**src/rtl/ccsds_turbo_rx_sys_extract.sv**
```systemverilog
// rtl/ccsds_turbo_rx_sys_extract.sv - turbo coded-symbol frame delimiter and systematic byte packer
module ccsds_turbo_rx_sys_extract #(
    parameter int K       = 8160,
    parameter int RATE    = 2,
    parameter int GAP_MAX = 16
) (
    input  logic            clk_rd,
    input  logic            rst_n,
    input  logic [RATE-1:0] i_data,
    input  logic            i_data_valid,
    input  logic            i_alarm,
    output logic [7:0]      o_byte,
    output logic            o_byte_valid,
    output logic            o_sof,
    output logic            o_eof,
    output logic [15:0]     o_frame_cnt,
    output logic            o_frame_err,
    output logic            o_busy
);

    localparam int SW = $clog2(K + 4);

    localparam logic [1:0] ST_IDLE = 2'd0;
    localparam logic [1:0] ST_DATA = 2'd1;
    localparam logic [1:0] ST_TAIL = 2'd2;

    logic [1:0]    state_q, state_d;
    logic [SW-1:0] sym_cnt_q, sym_cnt_d;
    logic [2:0]    bit_cnt_q, bit_cnt_d;
    logic [7:0]    shreg_q, shreg_d;
    logic [7:0]    gap_cnt_q, gap_cnt_d;
    logic [7:0]    byte_q, byte_d;
    logic          byte_valid_q, byte_valid_d;
    logic          sof_q, sof_d;
    logic          eof_q, eof_d;
    logic [15:0]   frame_cnt_q, frame_cnt_d;
    logic          frame_err_q, frame_err_d;

    logic sys_bit;
    logic gap_abort;

    assign sys_bit   = i_data[RATE-1];
    // The idle cycle that would bring gap_cnt to GAP_MAX is itself the abort cycle.
    assign gap_abort = !i_data_valid && (gap_cnt_q == 8'(GAP_MAX - 1));

    always_comb begin
        state_d      = state_q;
        sym_cnt_d    = sym_cnt_q;
        bit_cnt_d    = bit_cnt_q;
        shreg_d      = shreg_q;
        gap_cnt_d    = gap_cnt_q;
        byte_d       = byte_q;
        byte_valid_d = 1'b0;
        sof_d        = 1'b0;
        eof_d        = 1'b0;
        frame_cnt_d  = frame_cnt_q;
        frame_err_d  = 1'b0;
        case (state_q)
            ST_IDLE: begin
                if (i_data_valid && !i_alarm) begin
                    shreg_d   = {shreg_q[6:0], sys_bit};
                    sym_cnt_d = SW'(1);
                    bit_cnt_d = 3'd1;
                    gap_cnt_d = 8'd0;
                    state_d   = ST_DATA;
                end
            end
            ST_DATA, ST_TAIL: begin
                if (i_alarm || gap_abort) begin
                    frame_err_d = 1'b1;
                    sym_cnt_d   = '0;
                    bit_cnt_d   = 3'd0;
                    shreg_d     = 8'd0;
                    gap_cnt_d   = 8'd0;
                    state_d     = ST_IDLE;
                end else if (!i_data_valid) begin
                    gap_cnt_d = gap_cnt_q + 8'd1;
                end else begin
                    gap_cnt_d = 8'd0;
                    sym_cnt_d = sym_cnt_q + SW'(1);
                    if (state_q == ST_DATA) begin
                        shreg_d   = {shreg_q[6:0], sys_bit};
                        bit_cnt_d = bit_cnt_q + 3'd1;
                        if (bit_cnt_q == 3'd7) begin
                            byte_d       = {shreg_q[6:0], sys_bit};
                            byte_valid_d = 1'b1;
                            sof_d        = (sym_cnt_q == SW'(7));
                            eof_d        = (sym_cnt_q == SW'(K - 1));
                        end
                        if (sym_cnt_q == SW'(K - 1)) begin
                            state_d = ST_TAIL;
                        end
                    end else if (sym_cnt_q == SW'(K + 3)) begin
                        frame_cnt_d = frame_cnt_q + 16'd1;
                        state_d     = ST_IDLE;
                    end
                end
            end
            default: state_d = ST_IDLE;
        endcase
    end

    always_ff @(posedge clk_rd) begin
        if (!rst_n) begin
            state_q      <= ST_IDLE;
            sym_cnt_q    <= '0;
            bit_cnt_q    <= 3'd0;
            shreg_q      <= 8'd0;
            gap_cnt_q    <= 8'd0;
            byte_q       <= 8'd0;
            byte_valid_q <= 1'b0;
            sof_q        <= 1'b0;
            eof_q        <= 1'b0;
            frame_cnt_q  <= 16'd0;
            frame_err_q  <= 1'b0;
        end else begin
            state_q      <= state_d;
            sym_cnt_q    <= sym_cnt_d;
            bit_cnt_q    <= bit_cnt_d;
            shreg_q      <= shreg_d;
            gap_cnt_q    <= gap_cnt_d;
            byte_q       <= byte_d;
            byte_valid_q <= byte_valid_d;
            sof_q        <= sof_d;
            eof_q        <= eof_d;
            frame_cnt_q  <= frame_cnt_d;
            frame_err_q  <= frame_err_d;
        end
    end

    assign o_byte       = byte_q;
    assign o_byte_valid = byte_valid_q;
    assign o_sof        = sof_q;
    assign o_eof        = eof_q;
    assign o_frame_cnt  = frame_cnt_q;
    assign o_frame_err  = frame_err_q;
    assign o_busy       = (state_q != ST_IDLE);

endmodule

```
**config.mk**
```make
export PLATFORM = ihp-sg13g2
export DESIGN_NAME = ccsds_turbo_rx_sys_extract
export DESIGN_NICKNAME = d
export VERILOG_FILES = /design/src/rtl/ccsds_turbo_rx_sys_extract.sv
export SDC_FILE = /design/constraint.sdc
export NUM_CORES = 1
export LEC_CHECK = 0
export BUFFER_PORTS_ARGS = -buffer_cell sg13g2_buf_2
export CAP_MARGIN = 5
export CORE_AREA = 18 18 138 141
export DETAILED_ROUTE_END_ITERATION = 6
export DIE_AREA = 0 0 156 159
export GPL_TIMING_DRIVEN = 0
export SLEW_MARGIN = 5
export SYNTH_ARGS = -nofsm -noshare
export SYNTH_HDL_FRONTEND = slang
export SYNTH_SLANG_ARGS = --single-unit
```
**constraint.sdc**
```tcl
create_clock -name clk_rd -period 2.35 [get_ports clk_rd]
set_input_delay 0.3525 -clock clk_rd [delete_from_list [all_inputs] [get_ports clk_rd]]
set_output_delay 0.3525 -clock clk_rd [all_outputs]
set_load 0.1 [all_outputs]
```
==> impl_results.md, run 1 <==
* Worst Setup Slack, final at 0.837 ns
* Core area at 14500 sq um
* Top-count cell post-synth: dfrbpq_1
* Seq cells post-synth at 61
* Row count at 32
* H-Tree Depth at 4
* Syn Inst Count at 351
* PwrDens at 330 nW/um^2
* Final hold violation count at 0
* Root Buffer: buf_4
* Post-synthesis compound-gate area fraction at 8.09%
* Worst path arrival time at 1.72 ns
* Initial antenna violation count at 0
* Minimum clock period at 1.51 ns
* Setup TNS at 0 ns
* Top_reg_cell synth: dfrbpq_1
* XOR/XNOR Fraction of Synth Area at 6.07%
* Design area at 6980 sq um
* Hold Path Class: primary input to flip-flop
* Seq/Total Area, Yosys at 52.1%
* Top routing layer used: Metal4
* Final Max Slew Viols at 0
* N_diodes at 0
* Slew margin rel. at 85.9%
* Grt total ovfl at 0
* Synth area leaders: dfrbpq_1, xor2_1, nor2_1
* Worst setup path category: flip-flop to flip-flop
* Slowest-stage cell, CP: o21ai_1
* DR vias at 2636
* Status: finished with violations
* Die H at 159 microns
* DR WL/cell at 20.7 microns
* Cell repeated most along the worst path: nand4_1
* DR iter-0 viols at 119
* Port Buf Inserts at 32
* Setup Fix Bufs, Post-CTS at 0
* Placed Area at 6570 sq um
* Clk Latency, worst-skew pair at 0.33 ns
* CTS buffer count at 17
* Slew @ Worst Pin at 0.354 ns
* WP data required at 2.55 ns
* Area of the multi-input gates at 2510 sq um
* Clk slew on worst S/H paths at 0.03 ns
* DR vias/cell at 5.51
* Place WS at 0.530 ns
* Crit. End Element: flip-flop
* Filler cells at 870
* Bufs on Longest Clock Path at 2
* # Taps at 0
* Hold_buf cts at 0
* CTS resizes at 0
* Period utilization at 64.4%
* Syn avg cell area at 16.3 sq um
* Die X at 156 microns
* Routed wl Metal3 at 4.05 mm
* Largest family of logic cells by synthesized area: simple AND/OR/NAND/NOR gates
* Failing checks: fanout limit
* Fmax at 661 MHz
* Initial Utilization at 39.7%
* Hold slack at 0.196 ns
* MaxCap Viol Count at 0
* Clk sinks at 61
* Ratio of cells with drive above 1 in the final layout at 12.8%
* Leakage power at 492 nW
* Mux contribution to synthesized area at 0.316%
* Fin nets at 483
* Unique masters post-synth at 31
* First drt pass iteration count at 4
* Final Wtd Congestion at 0.449
* First-pass GRT wire length at 16.1 mm
* Routed Metal2 length at 5.57 mm
* Max-fanout violation count at 1
* Synth warnings at 1
* Maximum vdd drop at 4.45 mV
* Residual DRC at 0
* Seq. cell area at 2990 sq um
* R2R setup slack at 0.84 ns
* Final wirelength at 9.89 mm
* CP top delay family: simple AND/OR/NAND/NOR gates
* Non-Filler Instances at 478
* Synthesis-to-layout area growth at 21.7%
* Post-Syn Area at 5740 sq um
* Die Footprint at 24800 sq um
* Post-synth top cells: dfrbpq_1, nor2_1, nand2_1
* Largest net degree at the start of global routing at 17
* Gr usage total at 5.76%
* CTS tree: built
* Routed Antenna Nets at 0
* Skew final at 0.00410 ns
* Max incr delay on CP at 0.24 ns
* Post-synth top area cell: dfrbpq_1
* Crit path cell chain: nand4_1 -> o21ai_1 -> buf_2 -> buf_1 -> nand4_1 -> xor2_1 -> nor2_1
* Metal4 routed WL at 275 microns
* I/O Pins at 35
* Placed wire-length estimate at 7.60 mm
* Vias in the first global route at 2599
* Max FO, Critical Path at 8
* Post-synth top area share at 52.1%
* Placed insts at 458
* Final setup fails at 0
* Simple-gate portion of the synthesized area at 29.3%
* Unrepaired setup endpoints after global routing: no
* Startpoint Class: flip-flop
* Crit path buf inv count at 2
[worst reg2reg max path: cells and delay by family (launching register included)]
family	cells	stage delay, ns
AOI/OAI and AO/OA	1	0.24
xor gates and xnor gates	1	0.13
buffers and inverters	2	0.35
DFF	1	0.23
and+or+nand+nor	3	0.44
[final cells by class]
cell class	count	share of cell area (%)
Inverter	18	1.40
Clock inverter	3	0.234
Buffer	15	1.85
Clock buffer	17	5.61
Timing Repair Buffer	47	5.72
Multi-Input combinational cell	256	36.0
Sequential cell	61	42.8
Tie cell	61	6.34
[per-stage QoR]
stage	util (%)	total power, mW
after floorplan	-	1.49
after global placement	44.7	1.50
after detailed placement	45.5	1.51
after CTS	48.3	2.33
after global routing	48.3	2.39
final	48.3	2.31
[sequential cells by signal, summed over array words and instances (netlist names)]
register      flops
o_sof             1
sym_cnt_q        13
o_byte_valid      1
state_q           2
o_eof             1
gap_cnt_q         8
o_frame_cnt      16
o_frame_err       1
shreg_q           7
o_byte            8
bit_cnt_q         3
[per-layer routing]
| layer | vias up | global-route usage, % |
|---|---|---|
| Metal5 | - | 0 |
| Metal4 | 0 | 0 |
| Metal3 | 55 | 8.30 |
| Metal2 | 1133 | 15.5 |
| Metal1 | 1448 | - |
[power by group]
| part | internal, mW | switching [mW] |
|---|---|---|
| clock | 0.516 | 0.293 |
| combinational | 0.0199 | 0.0578 |
| sequential | 1.41 | 0.00508 |
[worst paths after layout]
check | endpoint | start | cells after the start
worst max-delay path | sym_cnt_q[4]$_SDFFE_PN0P_ | gap_cnt_q[1]$_SDFFE_PN0P_ | 7
worst min-delay path | shreg_q[0]$_SDFFE_PN0P_ | i_data[1] | 3
worst max register to register | sym_cnt_q[4]$_SDFFE_PN0P_ | gap_cnt_q[1]$_SDFFE_PN0P_ | 7
worst min register to register | o_byte[1]$_SDFFE_PN0P_ | shreg_q[0]$_SDFFE_PN0P_ | 2
[layout by cell type (no fill, tap or decap), drive strengths merged]
cell | Yosys | routed
a21oi | 22 | 22
a221oi | 3 | 3
a22oi | 2 | 2
and2 | 9 | 9
and3 | 4 | 4
and4 | 3 | 3
buf | 15 | 79
dfrbpq | 61 | 61
inv | 18 | 21
mux2 | 1 | 1
nand2 | 32 | 32
nand2b | 15 | 15
nand3 | 21 | 21
nand3b | 3 | 3
nand4 | 22 | 22
nor2 | 38 | 38
nor2b | 5 | 5
nor3 | 11 | 11
nor4 | 5 | 5
o21ai | 22 | 22
or2 | 5 | 5
or3 | 7 | 7
or4 | 2 | 2
tiehi | 1 | 61
xnor2 | 2 | 2
xor2 | 22 | 22
[kinds of logic (layout without fill, tap and decap cells)]
| group | after synthesis | count (layout) |
|---|---|---|
| XOR/XNOR | 24 | 24 |
| buffers and inverters | 33 | 100 |
| other | 1 | 61 |
| AO/OA/AOI/OAI | 49 | 49 |
| AND/OR/NAND/NOR | 182 | 182 |
| flip-flops | 61 | 61 |
| multiplexers | 1 | 1 |
Power figures use the tool's default switching activity.
==> inputs of run 2 (changes only) <==
==> constraint.sdc (replaced) <==
create_clock -name clk_rd -period 1.6 [get_ports clk_rd]
set_input_delay 0.24 -clock clk_rd [delete_from_list [all_inputs] [get_ports clk_rd]]
set_output_delay 0.24 -clock clk_rd [all_outputs]
set_load 0.1 [all_outputs]
==> run 2 against run 1 <==
Compared with the run above: the flow still finishes with violations (fanout limit); hold slack got worse by 0.11 ns; worst setup slack got worse by 0.72 ns; core utilization rose by 0.28 points; first-iteration DRC count rose by 31%; maximum frequency rose by 2.1%; sequential share of layout area fell by 0.24 points; clock-buffer cell count did not move; global-route usage did not move; largest power group unchanged.
==> impl_results.md, run 2 (synthesized netlist as in run 1, its figures left out) <==
* Status: finished with violations
* Failing checks: fanout limit
* Place WS at -0.107 ns
* Crit. End Element: flip-flop
* Grt total ovfl at 0
* Ratio of cells with drive above 1 in the final layout at 13.7%
* Clk sinks at 61
* Skew final at 0.00413 ns
* Most frequent cells in the layout: dfrbpq_1, tiehi, buf_2
* CTS tree: built
* Initial antenna violation count at 0
* Port Buf Inserts at 32
* Hold slack at 0.0846 ns
* Worst setup path category: flip-flop to flip-flop
* Metal4 routed WL at 209 microns
* Routed Antenna Nets at 0
* # Taps at 0
* Final Wtd Congestion at 0.449
* Slew margin rel. at 87.2%
* Maximum vdd drop at 6.54 mV
* Synthesis-to-layout area growth at 22.4%
* Placed Area at 6570 sq um
* Switching share of power at 15.5%
* Fmax at 675 MHz
* Fin nets at 487
* DR iter-0 viols at 156
* CP Launch Point: gap_cnt_q[1]$_SDFFE_PN0P_
* Clk Latency, worst-skew pair at 0.33 ns
* CTS buffer count at 17
* Startpoint Class: flip-flop
* MaxCap Viol Count at 0
* Clk slew on worst S/H paths at 0.03 ns
* Setup TNS at 0 ns
* PwrDens at 483 nW/um^2
* Worst Setup Slack, final at 0.118 ns
* Placed wire-length estimate at 7.60 mm
* I/O Pins at 35
* WP data required at 1.80 ns
* Minimum clock period at 1.48 ns
* Int Pwr at 2.86 mW
* Hold Path Class: primary input to flip-flop
* N_diodes at 0
* Worst path arrival time at 1.68 ns
* Leakage power at 488 nW
* Routed wl Metal3 at 4.11 mm
* Net switching power at 525 uW
* Die X at 156 microns
* Bufs on Longest Clock Path at 2
* First drt pass iteration count at 4
* Area of the multi-input gates at 2520 sq um
* Routed Metal2 length at 5.77 mm
* Final setup fails at 0
* Filler cells at 875
* Max-fanout violation count at 1
* Root Buffer: buf_4
* Residual DRC at 0
* Final Max Slew Viols at 0
* Largest net degree at the start of global routing at 17
* Vias in the first global route at 2599
* H-Tree Depth at 4
* Max FO, Critical Path at 8
* Design area at 7020 sq um
* Core area at 14500 sq um
* HP Start: i_data[1]
* Max FFs per register at 16
* Gr usage total at 5.76%
* Die H at 159 microns
* Initial Utilization at 39.7%
* Row count at 32
* Clock group share of total power at 35.1%
* First-pass GRT wire length at 16.1 mm
* Comb pwr share at 3.5%
* DR vias/cell at 5.57
* Seq. cell area at 2990 sq um
* Slew @ Worst Pin at 0.321 ns
* Period utilization at 92.6%
* Sequential power share at 61.5%
* Reg2reg start: gap_cnt_q[1]$_SDFFE_PN0P_
* DR WL/cell at 20.9 microns
* Hold_buf cts at 0
* Final wirelength at 10.1 mm
* Final hold violation count at 0
* Die Footprint at 24800 sq um
* DR vias at 2686
==> run 2: per-layer routing <==
metal,track usage (%),part of all wire [%]
Metal2,15.5,57
Metal3,8.30,41
Metal4,0,2.1
Metal5,0,0.069
==> run 2: path summary, 6_finish.rpt <==
path	to	slack, ns	cells after the start
setup / recovery	sym_cnt_q[4]$_SDFFE_PN0P_	0.12	7
hold reg to reg	o_byte[1]$_SDFFE_PN0P_	0.30	2
hold / removal	o_byte[0]$_SDFFE_PN0P_	0.08	3
setup reg to reg	sym_cnt_q[4]$_SDFFE_PN0P_	0.12	7
==> run 2: power by group through the flow <==
stage	sequential, mW	clock, mW	combinational [mW]
finish	2.08	1.19	0.117
global route	2.08	1.30	0.131
CTS	2.08	1.22	0.113
detailed placement	2.10	0	0.113
global placement	2.10	0	0.105
floorplan	2.10	0	0.0763
==> run 2: area by class of cell <==
| cell class | count | share of cell area, % |
|---|---|---|
| Clock buffer | 17 | 5.58 |
| Timing Repair Buffer | 51 | 6.20 |
| Buffer | 15 | 1.84 |
| Inverter | 18 | 1.40 |
| Clock inverter | 3 | 0.233 |
| Sequential cell | 61 | 42.6 |
| Multi-Input combinational cell | 256 | 35.9 |
| Tie cell | 61 | 6.31 |
==> run 2: critical path: stages (launching register included) <==
cell and delay, ns:
dfrbpq_1 0.23, nand4_1 0.21, o21ai_1 0.22, buf_2 0.15
buf_1 0.19, nand4_1 0.16, xor2_1 0.13, nor2_1 0.07
==> run 2: repair_timing <==
action | 4_1_cts | 5_1_grt
endpoints found under the hold margin | 0 | 0
setup endpoints to repair | 0 | 28
gates resized for setup | 0 | 5
setup buffers | 0 | 4
==> run 2: stage by stage <==
step	total power [mW]	util (%)	std cells
5_1_grt	3.51	48.6	482
2_1_floorplan	2.18	-	411
6_report	3.39	48.6	482
4_1_cts	3.42	48.3	478
3_5_place_dp	2.22	45.5	458
3_3_place_gp	2.21	44.7	443
==> inputs of run 3 (changes only) <==
--- a/config.mk
+++ b/config.mk
@@ -7,10 +7,13 @@
 export LEC_CHECK = 0
 export BUFFER_PORTS_ARGS = -buffer_cell sg13g2_buf_2
 export CAP_MARGIN = 5
-export CORE_AREA = 18 18 138 141
+export CELL_PAD_IN_SITES_DETAIL_PLACEMENT = 1
+export CELL_PAD_IN_SITES_GLOBAL_PLACEMENT = 2
+export CORE_AREA = 18 18 141 144
 export DETAILED_ROUTE_END_ITERATION = 6
-export DIE_AREA = 0 0 156 159
+export DIE_AREA = 0 0 159 162
 export GPL_TIMING_DRIVEN = 0
+export PLACE_DENSITY_LB_ADDON = 0.1
 export SLEW_MARGIN = 5
 export SYNTH_ARGS = -nofsm -noshare
 export SYNTH_HDL_FRONTEND = slang
==> run 3 against run 2 <==
Compared with the run above: the flow still finishes with violations (fanout limit); routed wire length rose by 10%; die area grew 3.8%; worst setup slack better by 0.011 ns; first-iteration DRC count down 10%; critical path depth increased by 1; hold slack is essentially flat; clock-buffer cell count did not move; maximum frequency grew 0.73%; core utilization shrank 2.3 points; largest cell class unchanged; largest power group unchanged; highest routed layer unchanged.
==> impl_results.md, run 3 (synthesized netlist as in run 1, its figures left out) <==
* Status: finished with violations
* Failing checks: fanout limit
* Switching share of power at 15.9%
* Placed Area at 6570 sq um
* Max incr delay on CP at 0.21 ns
* Slowest-stage cell, CP: dfrbpq_1
* Ratio of cells with drive above 1 in the final layout at 14.4%
* Skew final at 0.00429 ns
* Non-Filler Instances at 485
* Synthesis-to-layout area growth at 23.0%
* Placed insts at 458
* Vias in the first global route at 2986
* Crit. End Element: flip-flop
* Residual DRC at 0
* DR vias/cell at 5.58
* Initial Utilization at 37.6%
* DR vias at 2706
* Startpoint Class: flip-flop
* Fmax at 680 MHz
* Grt total ovfl at 0
* Unrepaired setup endpoints after global routing: no
* H-Tree Depth at 4
* Maximum vdd drop at 8.44 mV
* Slew margin rel. at 85.6%
* Initial antenna violation count at 0
* Max FO, Critical Path at 8
* Final setup fails at 0
* MaxCap Viol Count at 0
* Worst Setup Slack, final at 0.129 ns
* Final wirelength at 11.1 mm
* DR iter-0 viols at 140
* Minimum clock period at 1.47 ns
* PwrDens at 483 nW/um^2
* Bufs on Longest Clock Path at 2
* First-pass GRT wire length at 18.2 mm
* Reg2reg start: sym_cnt_q[3]$_SDFFE_PN0P_
* Hold Path Depth at 3
* Final Wtd Congestion at 0.463
* Filler cells at 1084
* Port Buf Inserts at 32
* Fin nets at 490
* Max-fanout violation count at 1
* CP top delay family: simple AND/OR/NAND/NOR gates
* CTS buffer count at 17
* DR WL/cell at 22.9 microns
* N_diodes at 0
* Hold slack at 0.0846 ns
* Gr usage total at 6.21%
* Clk slew on worst S/H paths at 0.03 ns
* Max FFs per register at 16
* CP Launch Point: sym_cnt_q[3]$_SDFFE_PN0P_
* WP data required at 1.80 ns
* Stages on worst setup path at 8
* Root Buffer: buf_4
* First drt pass iteration count at 5
* Period utilization at 91.9%
* Worst R2R Path Depth at 8
* Setup crit end: o_frame_cnt[7]$_SDFFE_PN0P_
* CTS tree: built
* I/O Pins at 35
* Die H at 162 microns
* Cell repeated most along the worst path: buf_4
* Crit path cell chain: or2_1 -> nor4_2 -> buf_4 -> nand4_1 -> buf_4 -> buf_1 -> or3_1 -> a21oi_1
* Final hold violation count at 0
* Most frequent cells in the layout: dfrbpq_1, tiehi, buf_2
* Row count at 33
* Net switching power at 540 uW
* Crit path buf inv count at 3
* Final Max Slew Viols at 0
* Placed wire-length estimate at 8.38 mm
* Largest net degree at the start of global routing at 17
* R2r endpoint: o_frame_cnt[7]$_SDFFE_PN0P_
* # Taps at 0
* Worst path arrival time at 1.68 ns
* Leakage power at 496 nW
* R2R setup slack at 0.13 ns
* Design area at 7060 sq um
* Slew @ Worst Pin at 0.362 ns
* Sequential power share at 61.2%
* Routed Antenna Nets at 0
* Hold Path Class: primary input to flip-flop
* Worst setup path category: flip-flop to flip-flop
* Comb pwr share at 3.6%
* Core area at 15300 sq um
* Clock group share of total power at 35.2%
* Clk sinks at 61
* Place WS at -0.178 ns
* Clk Latency, worst-skew pair at 0.33 ns
* Die Footprint at 25800 sq um
* Setup TNS at 0 ns
* Die X at 159 microns
* Int Pwr at 2.87 mW
* Hold_buf cts at 0
[run 3: through the flow]
stage | power, mW | util [%]
4_1_cts | 3.44 | 45.8
6_report | 3.41 | 46.2
5_1_grt | 3.52 | 46.2
3_3_place_gp | 2.21 | 42.3
2_1_floorplan | 2.18 | -
3_5_place_dp | 2.22 | 43.0
[run 3: power groups by stage]
stage	Clock, mW	Sequential (mW)	Combinational (mW)
final	1.20	2.08	0.122
after floorplan	0	2.10	0.0763
after global placement	0	2.10	0.109
after global routing	1.30	2.08	0.138
after detailed placement	0	2.11	0.118
after CTS	1.24	2.08	0.118
[run 3: worst register-to-register path: stages (launching register included)]
cell      delay [ns]
dfrbpq_1        0.21
or2_1           0.15
nor4_2          0.17
buf_4           0.17
nand4_1         0.15
buf_4           0.12
buf_1           0.13
or3_1           0.17
a21oi_1         0.07
[run 3: worst min-delay path by stage]
stage | from | to | slack (ns)
2_1_floorplan | sym_cnt_q[5]$_SDFFE_PN0P_ | o_sof$_SDFF_PP0_ | 0.26
6_report | i_data[1] | shreg_q[0]$_SDFFE_PN0P_ | 0.08
3_5_place_dp | shreg_q[6]$_SDFFE_PN0P_ | o_byte[7]$_SDFFE_PN0P_ | 0.29
5_1_grt | i_data[1] | shreg_q[0]$_SDFFE_PN0P_ | 0.06
4_1_cts | i_data[1] | o_byte[0]$_SDFFE_PN0P_ | 0.07
3_3_place_gp | sym_cnt_q[5]$_SDFFE_PN0P_ | o_sof$_SDFF_PP0_ | 0.29
[run 3: metal layers]
| layer | routed length, microns | share of wire [%] | global-route usage [%] |
|---|---|---|---|
| Metal2 | 6190 | 56 | 16.0 |
| Metal3 | 4790 | 43 | 9.65 |
| Metal4 | 144 | 1.3 | 0 |
| Metal5 | 7 | 0.063 | 0 |
[run 3: final cells by class]
type	count	area [sq um]	area share, %
flip-flops and latches	61	2990	42.4
repair buffers	54	468	6.63
clock inverters	3	16.3	0.231
inverters	18	98.0	1.39
tie cells	61	443	6.27
clock buffers	17	392	5.55
multi-input cells	256	2520	35.7
plain buffers	15	129	1.83
[run 3: what timing repair did]
action	in CTS	in global routing
resized for setup	0	9
setup buffers	2	5
endpoints found under the setup margin	5	28
pin swaps	1	3
